<file path="config.mk">
export PLATFORM = asap7
export DESIGN_NAME = serial_bit_streamer
export DESIGN_NICKNAME = d
export VERILOG_FILES = /design/src/rtl/serial_bit_streamer.sv
export SDC_FILE = /design/constraint.sdc
export NUM_CORES = 1
export LEC_CHECK = 0
export BUFFER_PORTS_ARGS = -buffer_cell BUFx3_ASAP7_75t_R
export CAP_MARGIN = 20
export CELL_PAD_IN_SITES_DETAIL_PLACEMENT = 2
export CELL_PAD_IN_SITES_GLOBAL_PLACEMENT = 2
export CORE_MARGIN = 0.75
export CORE_UTILIZATION = 35
export CORNER = TC
export DETAILED_ROUTE_END_ITERATION = 8
export HOLD_SLACK_MARGIN = 10.0
export PLACE_DENSITY_LB_ADDON = 0.1
export SYNTH_ARGS = -nofsm -noshare
export SYNTH_HDL_FRONTEND = slang
export SYNTH_SLANG_ARGS = --single-unit
</file>
<file path="constraint.sdc">
# times in ps, capacitances in fF
create_clock -name clk -period 655 [get_ports clk]
set_input_delay 131 -clock clk [delete_from_list [all_inputs] [get_ports clk]]
set_output_delay 131 -clock clk [all_outputs]
set_load 5 [all_outputs]
</file>
<file path="src/rtl/serial_bit_streamer.sv">
// -----------------------------------------------------------------------------
// serial_bit_streamer
//
// Feeds a single-bit sequence detector from a parallel word stream. Words are
// accepted on a valid/ready handshake into a small FIFO. A shifter then
// unloads them one bit per clock. When the last bit of a word is consumed and
// another word is waiting, the next word is loaded on that same edge. This
// keeps the serial stream gap-free, so a pattern that straddles two words
// still reaches the detector as one contiguous run of bits.
//
// Parameters:
//   WIDTH      bits per input word (>= 2)
//   DEPTH      FIFO depth in words (power of 2, >= 2)
//   MSB_FIRST  1: bit WIDTH-1 leaves first; 0: bit 0 leaves first
//
// Ports:
//   clk         rising-edge clock
//   rst         asynchronous, active-low reset
//   in_data     word to serialize
//   in_valid    in_data is valid
//   in_ready    FIFO can accept a word (combinational, = !full)
//   out_ready   downstream consumes the current bit this cycle
//   out_bit     current serial bit (registered)
//   out_valid   out_bit is meaningful (registered)
//   out_last    out_bit is the final bit of its word (registered)
//   fifo_count  words held in the FIFO, not counting the one in the shifter
// -----------------------------------------------------------------------------
module serial_bit_streamer #(
    parameter int WIDTH     = 8,
    parameter int DEPTH     = 4,
    parameter int MSB_FIRST = 1
) (
    input  logic                       clk,
    input  logic                       rst,
    input  logic [WIDTH-1:0]           in_data,
    input  logic                       in_valid,
    output logic                       in_ready,
    input  logic                       out_ready,
    output logic                       out_bit,
    output logic                       out_valid,
    output logic                       out_last,
    output logic [$clog2(DEPTH+1)-1:0] fifo_count
);

    localparam int PW = $clog2(DEPTH);
    localparam int CW = $clog2(DEPTH+1);
    localparam int IW = $clog2(WIDTH);
    localparam logic [IW-1:0] LAST_IDX = IW'(WIDTH - 1);
    localparam logic [CW-1:0] FULL_CNT = CW'(DEPTH);

    typedef enum logic {
        IDLE  = 1'b0,
        SHIFT = 1'b1
    } state_t;

    // ---------------------------------------------------------------- FIFO
    logic [WIDTH-1:0] mem [DEPTH];
    logic [PW-1:0]    wr_ptr;
    logic [PW-1:0]    rd_ptr;
    logic [CW-1:0]    count;
    logic             fifo_empty;
    logic             push;
    logic             pop;
    logic [WIDTH-1:0] head;

    // ------------------------------------------------------------- shifter
    state_t           state;
    logic [WIDTH-1:0] shreg;
    logic [IW-1:0]    bit_idx;
    logic             at_last;

    // Orientation-dependent views of the shifter.
    logic             head_first;   // first bit of the FIFO head word
    logic             next_bit;     // bit presented after one advance
    logic [WIDTH-1:0] shreg_adv;    // shifter contents after one advance

    assign fifo_empty = (count == '0);
    assign in_ready   = (count != FULL_CNT);
    assign fifo_count = count;
    assign head       = mem[rd_ptr];
    assign at_last    = (bit_idx == LAST_IDX);

    // A push never relies on a same-cycle pop to make room: a full FIFO
    // refuses input regardless of what the shifter is doing.
    assign push = in_valid && in_ready;

    // The shifter takes a word either when it is idle or when the bit it is
    // presenting is the last of its word and is being consumed right now.
    assign pop = !fifo_empty &&
                 ((state == IDLE) || (out_ready && at_last));

    // out_bit always reflects bit 0 of the live word in shift order. The
    // shifter is moved towards the output end so that the next bit is at a
    // fixed position.
    always_comb begin
        head_first = 1'b0;
        next_bit   = 1'b0;
        shreg_adv  = shreg;
        if (MSB_FIRST != 0) begin
            head_first = head[WIDTH-1];
            next_bit   = shreg[WIDTH-2];
            shreg_adv  = {shreg[WIDTH-2:0], 1'b0};
        end else begin
            head_first = head[0];
            next_bit   = shreg[1];
            shreg_adv  = {1'b0, shreg[WIDTH-1:1]};
        end
    end

    // The storage array has no reset. Stale entries are never read because
    // the pointers and the count are reset.
    always_ff @(posedge clk) begin
        if (push) begin
            mem[wr_ptr] <= in_data;
        end
    end

    always_ff @(posedge clk or negedge rst) begin
        if (!rst) begin
            wr_ptr <= '0;
            rd_ptr <= '0;
            count  <= '0;
        end else begin
            // DEPTH is a power of two, so the pointers wrap on their own.
            if (push) wr_ptr <= wr_ptr + 1'b1;
            if (pop)  rd_ptr <= rd_ptr + 1'b1;
            unique case ({push, pop})
                2'b10:   count <= count + 1'b1;
                2'b01:   count <= count - 1'b1;
                default: count <= count;
            endcase
        end
    end

    // Shifter FSM. All three serial outputs are registered here.
    always_ff @(posedge clk or negedge rst) begin
        if (!rst) begin
            state     <= IDLE;
            shreg     <= '0;
            bit_idx   <= '0;
            out_bit   <= 1'b0;
            out_valid <= 1'b0;
            out_last  <= 1'b0;
        end else begin
            unique case (state)
                IDLE: begin
                    // Loading does not wait for out_ready. The first bit is
                    // simply presented and held until it is taken.
                    if (pop) begin
                        state     <= SHIFT;
                        shreg     <= head;
                        bit_idx   <= '0;
                        out_bit   <= head_first;
                        out_valid <= 1'b1;
                        out_last  <= 1'b0;
                    end
                end
                SHIFT: begin
                    if (out_ready) begin
                        if (at_last) begin
                            if (pop) begin
                                // Chain straight into the next word.
                                shreg     <= head;
                                bit_idx   <= '0;
                                out_bit   <= head_first;
                                out_valid <= 1'b1;
                                out_last  <= 1'b0;
                            end else begin
                                state     <= IDLE;
                                shreg     <= '0;
                                bit_idx   <= '0;
                                out_bit   <= 1'b0;
                                out_valid <= 1'b0;
                                out_last  <= 1'b0;
                            end
                        end else begin
                            shreg    <= shreg_adv;
                            bit_idx  <= bit_idx + 1'b1;
                            out_bit  <= next_bit;
                            out_last <= ((bit_idx + 1'b1) == LAST_IDX);
                        end
                    end
                    // With out_ready low, every output holds its value.
                end
                default: state <= IDLE;
            endcase
        end
    end

endmodule

</file>
**After elaboration in Yosys (flattened, before gate mapping)**

Memories as Yosys holds them, arrays and structs flattened.
Cells that the tools add are included.

- Bits in registers: 21
- Bits in latches: 0
- Memory bits (writable): 32
- ROM bits: 0
- Input bits: 12
- Output and inout bits: 7
- Logic and storage cells: 62
- Memories kept: 1

Memories:

| memory | depth | bits a word | read ports | clocked after memory_dff | wr ports | line | RTL |
|---|---|---|---|---|---|---|---|
| mem | 4 | 8 | 1 | 0 | 1 | 57 | `logic [WIDTH-1:0] mem [DEPTH];` |

- $add $sub $neg: 5
- Multipliers: 0
- Divide/modulo/power cells: 0
- $lt $le $gt $ge: 0
- Equal/unequal tests: 8
- Shift-type cells: 0
- Muxes and demuxes: 29
- Bitwise gates (word level): 1
- Reduce and logical (&&, ||, !) cells: 9

Operator list:

| operator | number |
|---|---|
| 7-bit 2-to-1 mux | 4 |
| 1-bit 2-to-1 mux | 15 |
| 7-bit case mux with 2 select lines | 1 |
| 3-bit case mux with 2 select lines | 2 |
| 3-bit 2-to-1 mux | 3 |
| 1-bit case mux with 2 select lines | 4 |
| 3-bit by 1-bit adder with 3-bit output, second input constant | 2 |
| 3-bit equality test, second input constant | 2 |
| 2-bit by 1-bit adder with 2-bit output, second input constant | 2 |
| 2-bit != test, second input constant | 2 |
| 1-bit logical AND | 3 |
| 3-bit logical NOT | 1 |
| 3-bit != test, second input constant | 1 |
| 3-bit AND reduction | 1 |
| 3-bit by 1-bit subtractor with 3-bit output, second input constant | 1 |
| 2-bit by 1-bit equality test with 1-bit output, second input constant | 1 |
| 2-bit equality test, second input constant | 1 |
| 2-bit by 1-bit != test with 1-bit output, second input constant | 1 |
| 2-bit AND reduction | 1 |
| 2-bit nonzero test | 1 |
| 1-bit logical NOT | 1 |
| 1-bit logical OR | 1 |
| 1-bit inverter | 1 |

**Depth between registers and ports, before layout**

Gate-level depths: netlist of run 1.

- Word-level depth: 8
- Gate-level depth with buffers: 7
- Mapped depth without buffers: 4

**Least setup slack after synthesis of run 1**

Ideal clock, no wire load.

- Path kind: input to register
- Start: in in_valid
- End: mem mem[3][7]
- Setup time: 19.1 ps
- Arrival: 244.0 ps
- Data required time: 635.9 ps
- Path slack: 391.9 ps
- Stages: 4
- Buffers on the path: 1
- Cell sequence: OA211x2 -> BUFx6f -> NAND2x1 -> AO21x2

- Word-level cells in the longest chain between the ends: 3

RTL lines:

| element | line | RTL |
|---|---|---|
| from (decl) | 36 | `input logic in_valid,` |
| 1-bit logical AND | 85 | `assign push = in_valid && in_ready;` |
| 1-bit 2-to-1 mux | 113 | `if (push) begin` |
| 1-bit 2-to-1 mux (not written as such) | 114 | `mem[wr_ptr] <= in_data;` |
| to (decl) | 57 |  |

No other way between the ends.

**Worst setup path after layout of run 1**

- Start: reg count[0], in the netlist fifo_count[0]
- End: out in_ready

- Word-level cells in the longest chain between the ends: 1

RTL lines:

| element | line | RTL |
|---|---|---|
| from (decl) | 60 | `logic [CW-1:0] count;` |
| from (signal assigned) | 128 | `2'b10: count <= count + 1'b1;` |
| from (signal assigned) | 129 | `2'b01: count <= count - 1'b1;` |
| from (signal assigned) | 130 | `default: count <= count;` |
| 3-bit != test | 78 | `assign in_ready = (count != FULL_CNT);` |
| to (decl) | 37 | `output logic in_ready,` |

No other way between the ends.

==> results of run 1 <==
-- Yosys cell counts --
cell type	count
OR2x4	1
AO31x2	1
AOI21x1	1
OAI21x1	2
NOR3x1	1
AO21x1	20
NAND2x1	26
AO221x2	1
AND2x2	2
NOR2x1	1
OA21x2	10
OA22x2	7
OR4x1	1
BUFx3	3
AO33x2	1
OR3x2	1
INVx1	54
DFFASRHQNx1	21
DFFHQNx1	32
BUFx6f	6
BUFx2	9
OR3x1	1
OA211x2	19
BUFx12f	1
OR5x1	1
AO21x2	19
OR2x2	1
AND3x1	34
NAND3x2	1
XNOR2x2	6
NAND2x2	1
TIEHIx1	1
AO32x1	7
AND4x1	1
AOI22x1	2
-- registers in the layout, summed over array words and instances (netlist names) --
signal      cells
mem            32
shreg           7
bit_idx         3
fifo_count      3
rd_ptr          2
wr_ptr          2
out_bit         1
out_last        1
out_valid       1
state           1
-- cell families after synthesis --
group	synth area share [%]
flops	43.80
compound gates	25.18
xor+xnor	2.437
other cells	0.1108
buf+inv	11.19
simple gates	17.28
-- routing by layer --
layer / global-route usage, % / vias to the layer above
M3: 12.97 / 59
M5: 1.560 / 0
M6: 0 / 0
M1: - / 1028
M7: 0 / -
M2: 15.67 / 1432
M4: 1.882 / 8
-- where the power goes --
| part | switching (mW) | internal, mW | leakage, nW |
|---|---|---|---|
| Combinational | 0.101 | 0.106 | 19.0 |
| Clock | 0.0317 | 0.0300 | 1.44 |
| Sequential | 0.0398 | 0.170 | 11.1 |
| Total | 0.172 | 0.305 | 31.5 |
-- metrics by stage --
| stage | worst slack (ps) | total power [mW] | cell area [µm²] | hold slack (ps) | util (%) |
|---|---|---|---|---|---|
| 2_1_floorplan | 391.9 | 0.4088 | 40.36 | 54.76 | - |
| 3_3_place_gp | 324.4 | 0.4209 | 42.24 | 56.79 | 37.90 |
| 3_5_place_dp | 318.3 | 0.4235 | 42.24 | 57.22 | 37.90 |
| 4_1_cts | 270.3 | 0.4821 | 43.32 | 54.86 | 38.87 |
| 5_1_grt | 256.6 | 0.4996 | 43.32 | 56.79 | 38.87 |
| 6_report | 273.9 | 0.4775 | 43.32 | 54.09 | 38.87 |
-- final cells by class --
cell class	instances	area (µm²)	area share [%]
Clock buffer	7	1.006	2.322
Clock inverter	1	0.07290	0.1683
Inverter	54	2.362	5.453
Multi-Input combinational cell	169	17.73	40.93
Sequential cell	53	17.29	39.92
Tap cell	78	2.274	5.251
Tie cell	21	0.9185	2.120
Timing Repair Buffer	19	1.662	3.837
-- path summary, 6_finish.rpt --
check	endpoint	slack, ps	cells after the start
worst max-delay path	in_ready	274	3
worst min-delay path	out_last$_DFFE_PN0P_	54	1
worst max register to register	mem[2][7]$_DFFE_PP_	313	3
worst min register to register	out_last$_DFFE_PN0P_	54	1
max in group asynchronous	shreg[5]$_DFFE_PN0P_	564	1
min in group asynchronous	wr_ptr[1]$_DFFE_PN0P_	64	1
==> results.txt, run 1 <==
----------------------------------------------------
[Run status]
  Result of the run ... finished, final reports clean

[STA]
  Fin crit share ... between 50% and 60%
  Headroom to the max-slew limit ... a little over half
  Final Hold Viols ... 0
  Max-slew violations ... 0
  Least-Margin Pin Slew ... roughly 150 ps
  Final Critical Period ... between 300 and 400 ps
  Upper clock frequency limit ... between 2 and 3 GHz
  Setup repair after global routing missed its margin ... no
  Setup tns final ... 0 ps
  Post-route clock skew ... ~7.2 ps
  Final setup violation count ... 0

[Critical path]
  Critical path cell sequence ... NAND2x2 > OR2x2 > BUFx3
  CP max FO ... 8
  Category of the worst setup path launch point ... register
  Startpoint of the lowest-slack register-to-register path ... wr_ptr[1]$_DFFE_PN0P_
  Launching instance or port of the critical path ... fifo_count[0]$_DFFE_PN0P_
  Setup CP Type ... reg -> out
  Crit path buf inv count ... 1
  Element type at the critical path end ... output port
  Largest stage delay on the critical path ... between 100 and 150 ps
  Family with the most delay on the worst path ... flip-flops
  Worst EP required ... ~520 ps
  Standard cell with the maximum stage delay on the critical path ... DFFASRHQNx1
  Data arrival time of the worst path ... 250 ps

[Cells and area]
  Count of filler cells inserted in the layout ... roughly 660
  Final nets ... approximately 340
  Commonest cells after routing, fill and taps aside ... 54 x INVx1, 34 x AND3x1, 32 x DFFHQNx1, 26 x NAND2x1
  Final Non-Filler Cells ... about 400
  Share of final-layout standard cells stronger than drive strength 1 ... 30.25%
  Diodes inserted ... 0
  Leading cell type in the layout, fill and taps excluded ... INVx1
  Area growth from synthesis to layout ... 9.711%

[Drt]
  Drt first pass iters ... 3
  Starting DRC count in detailed routing ... between 60 and 70
  Total Routed Length ... 752 µm
  Uppermost metal layer occupied by signal nets ... M5
  Number of vias after detailed routing ... 2,527
  Wire length per cell ... ~1.9 µm
  Detail Route M3 WL ... 365 µm
  Number of antenna-violating nets in the routed design ... 0
  Via density ... around 6.3
  Detail Route M4 WL ... slightly above 30 µm
  Number of design rule violations left after detail routing ... 0
  M2 wire length ... 345 µm

[Synthesis]
  Portion of the post-synthesis area used by sequential elements ... a little over two fifths
  Synth warnings ... 1
  Synthesized area per cell ... about 0.13 µm²
  Unique cell type count in the Yosys netlist ... 35
  Area of the mapped netlist ... around 39 µm²
  Largest area contributor in the netlist ... DFFHQNx1
  Number of cells produced by synthesis ... 296
  Synth Register Bits ... 53
  Top-area cell type share of the netlist area ... 23.63%
  Cell types occupying the most area after synthesis ... DFFHQNx1 24%, DFFASRHQNx1 20%, AND3x1 7.5%

[Clock tree]
  Insertion delay to the later sink of the worst-skew pair ... 62 ps
  Number of gates resized after cts ... 0
  Buffer type at the clock tree root ... BUFx2
  Worst-path clk slew ... between 40 and 50 ps
  TritonCTS clock tree ... done
  Setup Buffers After CTS ... 0
  Max H-tree Level ... 2
  Largest buffer count on any clock path ... 2
  Clk sink count ... 53
  CTS buffer count ... 5
  Post-CTS Hold Buffers ... 0

[Floorplan]
  Floorplan core area ... 111.5 µm²
  Die area ... ~150 µm²
  Number of top-level pins ... 19
  # rows ... 39
  Initial standard-cell utilization of the core ... 35.43%
  Width of the die ... 12.12 µm
  Die H ... 12.12 µm

[GRT]
  All-layer global routing usage ... between 6 and 7%
  Largest net degree at the start of global routing ... 34
  Vias in the first global route ... between 2,000 and 2,500
  Remaining global-route overflow ... 0
  First-pass GRT wire length ... ~1200 µm

[Place]
  Number of buffer cells added on primary ports ... 18
  Final GP Congestion ... slightly above 0.5
  Count of placed standard cells including taps ... just under 400
  HPWL after detailed placement ... around 560 µm

[Hold path]
  Hold_sp ... out_last$_DFFE_PN0P_
  Hold WC Path Type ... reg -> reg

[Run]
  Max-cap violations ... 0

[Power]
  Maximum vdd ir drop ... ~0.0025 V
  Static Leak ... approximately 32 nW
  Power density cells ... 11,020 nW/µm²

----------------------------------------------------
(Power assumes the default switching activity.)
==> inputs of run 2 (changes only) <==
--- a/config.mk
+++ b/config.mk
@@ -5,6 +5,7 @@
 export SDC_FILE = /design/constraint.sdc
 export NUM_CORES = 1
 export LEC_CHECK = 0
+export ABC_AREA = 1
 export BUFFER_PORTS_ARGS = -buffer_cell BUFx3_ASAP7_75t_R
 export CAP_MARGIN = 20
 export CELL_PAD_IN_SITES_DETAIL_PLACEMENT = 2
==> constraint.sdc (replaced) <==
# times in ps, capacitances in fF
create_clock -name clk -period 320 [get_ports clk]
set_input_delay 64 -clock clk [delete_from_list [all_inputs] [get_ports clk]]
set_output_delay 64 -clock clk [all_outputs]
set_load 5 [all_outputs]
==> run 2 against run 1 <==
Clock skew is 1.5 ps lower. Largest power group is now combinational logic. Register-to-register slack worse by 290 ps. Core utilization is 1.0 points higher. Synthesized area is 4.2% lower.
==> results.txt, run 2 <==
----------------------------------------------------
[Synthesis]
  Share of synthesized cell area in and, or, nand and nor gates ... roughly a fifth
  Dominant cell by count in the synthesized netlist ... NAND2x1
  Synth Register Bits ... 53
  Main combinational cell family by area after synthesis ... compound AO/OA/AOI/OAI gates
  Portion of the post-synthesis area used by sequential elements ... 45.72%
  Number of cells produced by synthesis ... 271
  Cell types occupying the most area after synthesis ... DFFHQNx1 25%, DFFASRHQNx1 21%, NAND2x1 13%
  Post-synthesis compound-gate area fraction ... around a quarter
  Synth warnings ... 1
  Top flip-flop cell by instance count after synthesis ... DFFHQNx1
  Share of async-settable or async-resettable flops after synthesis ... 39.62%
  Area of the mapped netlist ... 37.82 µm²
  Unique cell type count in the Yosys netlist ... 23
  Commonest cells in the synthesized netlist ... 57 x NAND2x1, 42 x AO21x1, 40 x OA21x2
  Top-area cell type share of the netlist area ... 24.67%
  Synthesized area per cell ... 0.1396 µm²
  Largest area contributor in the netlist ... DFFHQNx1
  XOR/XNOR share of the synthesized area ... about 1.7%
  Synthesized-area fraction occupied by adder cells ... 0%

[Drt]
  Number of antenna-violating nets in the routed design ... 0
  Number of vias after detailed routing ... 2,322
  Drt first pass iters ... 2
  Number of design rule violations left after detail routing ... 0
  Starting DRC count in detailed routing ... 18
  Via density ... between 5 and 6
  Wire length per cell ... roughly 1.8 µm
  Total Routed Length ... approximately 700 µm

[GRT]
  First-pass GRT wire length ... ~1200 µm
  Largest net degree at the start of global routing ... 22
  All-layer global routing usage ... between 6 and 7%
  Remaining global-route overflow ... 0
  Vias in the first global route ... approximately 2,400

[Floorplan]
  Die H ... between 10 and 15 µm
  # rows ... 38
  Die area ... about 140 µm²
  Floorplan core area ... roughly 110 µm²
  Width of the die ... around 12 µm
  Initial standard-cell utilization of the core ... between 30% and 40%
  Number of top-level pins ... 19

[STA]
  Max-slew violations ... 0
  Final Hold Viols ... 0
  Fin crit share ... 92.88%
  Upper clock frequency limit ... approximately 3.4 GHz
  Headroom to the max-slew limit ... approximately 73%
  Least-Margin Pin Slew ... between 80 and 90 ps
  Setup repair after global routing missed its margin ... no
  Setup tns final ... 0 ps
  Final critical-path setup slack ... 22.80 ps
  Final setup violation count ... 0
  Post-route clock skew ... 5.678 ps
  Final Critical Period ... 297.2 ps

[Cells and area]
  Final design instance area without fill ... 42.44 µm²
  Area growth from synthesis to layout ... 12.22%
  Count of filler cells inserted in the layout ... about 670
  Leading registers by flop count ... mem (32), shreg (7)
  Leading cell type in the layout, fill and taps excluded ... NAND2x1
  Final nets ... approximately 320
  Flip-flop count of the largest register, all copies and words added ... 32
  Diodes inserted ... 0
  Most flops, register ... mem
  Commonest cells after routing, fill and taps aside ... 57 x NAND2x1, 42 x AO21x1, 40 x OA21x2, 32 x DFFHQNx1, 28 x BUFx3
  Share of final-layout standard cells stronger than drive strength 1 ... a little over a quarter
  Share of the core filled with cells ... 39.90%

[Power]
  Static Leak ... between 20 and 30 nW
  Power density cells ... approximately 24,000 nW/µm²
  Maximum vdd ir drop ... ~0.0052 V
  Post-layout power ... 1.017 mW

[Critical path]
  Category of the worst setup path launch point ... register
  Largest stage delay on the critical path ... roughly 83 ps
  Data arrival time of the worst path ... roughly 230 ps
  Setup CP Type ... reg -> out
  Register-to-Register Setup Slack ... ~23 ps
  Worst EP required ... between 200 and 300 ps
  Element type at the critical path end ... output port
  Standard cell with the maximum stage delay on the critical path ... DFFASRHQNx1
  Critical path cell sequence ... NAND2x2 > INVx1 > NAND2x1 > BUFx3
  CP max FO ... 5

[Clock tree]
  Buffer type at the clock tree root ... BUFx2
  CTS buffer count ... 5
  Clk sink count ... 53
  TritonCTS clock tree ... done
  Largest buffer count on any clock path ... 2
  Max H-tree Level ... 2
  Insertion delay to the later sink of the worst-skew pair ... just under 60 ps
  Worst-path clk slew ... 48 ps

[Place]
  HPWL after detailed placement ... roughly 480 µm
  DP Area ... roughly 42 µm²
  Number of buffer cells added on primary ports ... 18
  Place WS ... between 20 and 30 ps
  Final GP Congestion ... approximately 0.53

[Hold path]
  Hold WC Path Type ... in -> async

[Run]
  Max-cap violations ... 0

[Run status]
  Result of the run ... finished, final reports clean

----------------------------------------------------
-- run 2: changes by cell type after synthesis, sizes merged, moves of 5 or more --
cell,change
NAND2,+31
INV,-34
OA22,-7
AOI22,+5
XNOR2,-6
AND3,-33
OA21,+30
NOR2,+8
OA211,-19
AO32,-6
-- run 2: layout make-up --
type / count / area [µm²] / area share [%]
timing repair buffer: 29 / 2.522 / 5.943
tap: 76 / 2.216 / 5.222
tie: 21 / 0.9185 / 2.164
inverter: 20 / 0.8894 / 2.095
clock buffer: 8 / 0.8019 / 1.889
sequential: 53 / 17.29 / 40.74
multi-input combinational: 181 / 17.80 / 41.94
-- run 2: per-stage QoR --
stage          std cells  hold WS, ps
2_1_floorplan        291        42.84
3_3_place_gp         379        58.28
3_5_place_dp         379        58.34
4_1_cts              388        14.91
5_1_grt              388        14.88
6_report             388        14.89
-- run 2: metal layers --
metal	global-route usage (%)	share of wire, %	wire length, µm
M2	16.04	47	325
M3	13.11	48	329
M4	1.360	2.0	14
M5	1.499	2.6	18
M6	0	0	0
M7	0	0	0
-- run 2: power by group --
part	total, mW	internal, mW	switching [mW]
registers	0.417	0.349	0.0683
clock network	0.103	0.0404	0.0622
logic	0.497	0.245	0.252
-- run 2: kinds of logic after synthesis --
| logic type | after synthesis |
|---|---|
| DFF | 53 |
| and+or+nand+nor | 79 |
| other | 1 |
| buffers and inverters | 36 |
| AOI/OAI and AO/OA | 98 |
| xor gates and xnor gates | 4 |
-- run 2: worst max-delay path, delay by kind of cell (launching register included) --
family / cells / cell delay (ps)
flops: 1 / 83
simple gates: 2 / 46
buf+inv: 2 / 46
-- run 2: path summary, 6_finish.rpt --
path | startpoint | end | cells past startpoint
max | fifo_count[0]$_DFFE_PN0P_ | in_ready | 4
min | rst | bit_idx[0]$_DFFE_PN0P_ | 2
max reg2reg | fifo_count[0]$_DFFE_PN0P_ | shreg[6]$_DFFE_PN0P_ | 6
min reg2reg | shreg[4]$_DFFE_PN0P_ | shreg[4]$_DFFE_PN0P_ | 1
max in group asynchronous | rst | rd_ptr[1]$_DFFE_PN0P_ | 2
min in group clk | in_data[5] | mem[3][5]$_DFFE_PP_ | 2
-- run 2: what timing repair did --
item | in CTS | in global routing
gates resized for setup | 0 | 0
hold buffers | 1 | 0
setup buffers | 0 | 0
hold endpoints to repair | 21 | 0
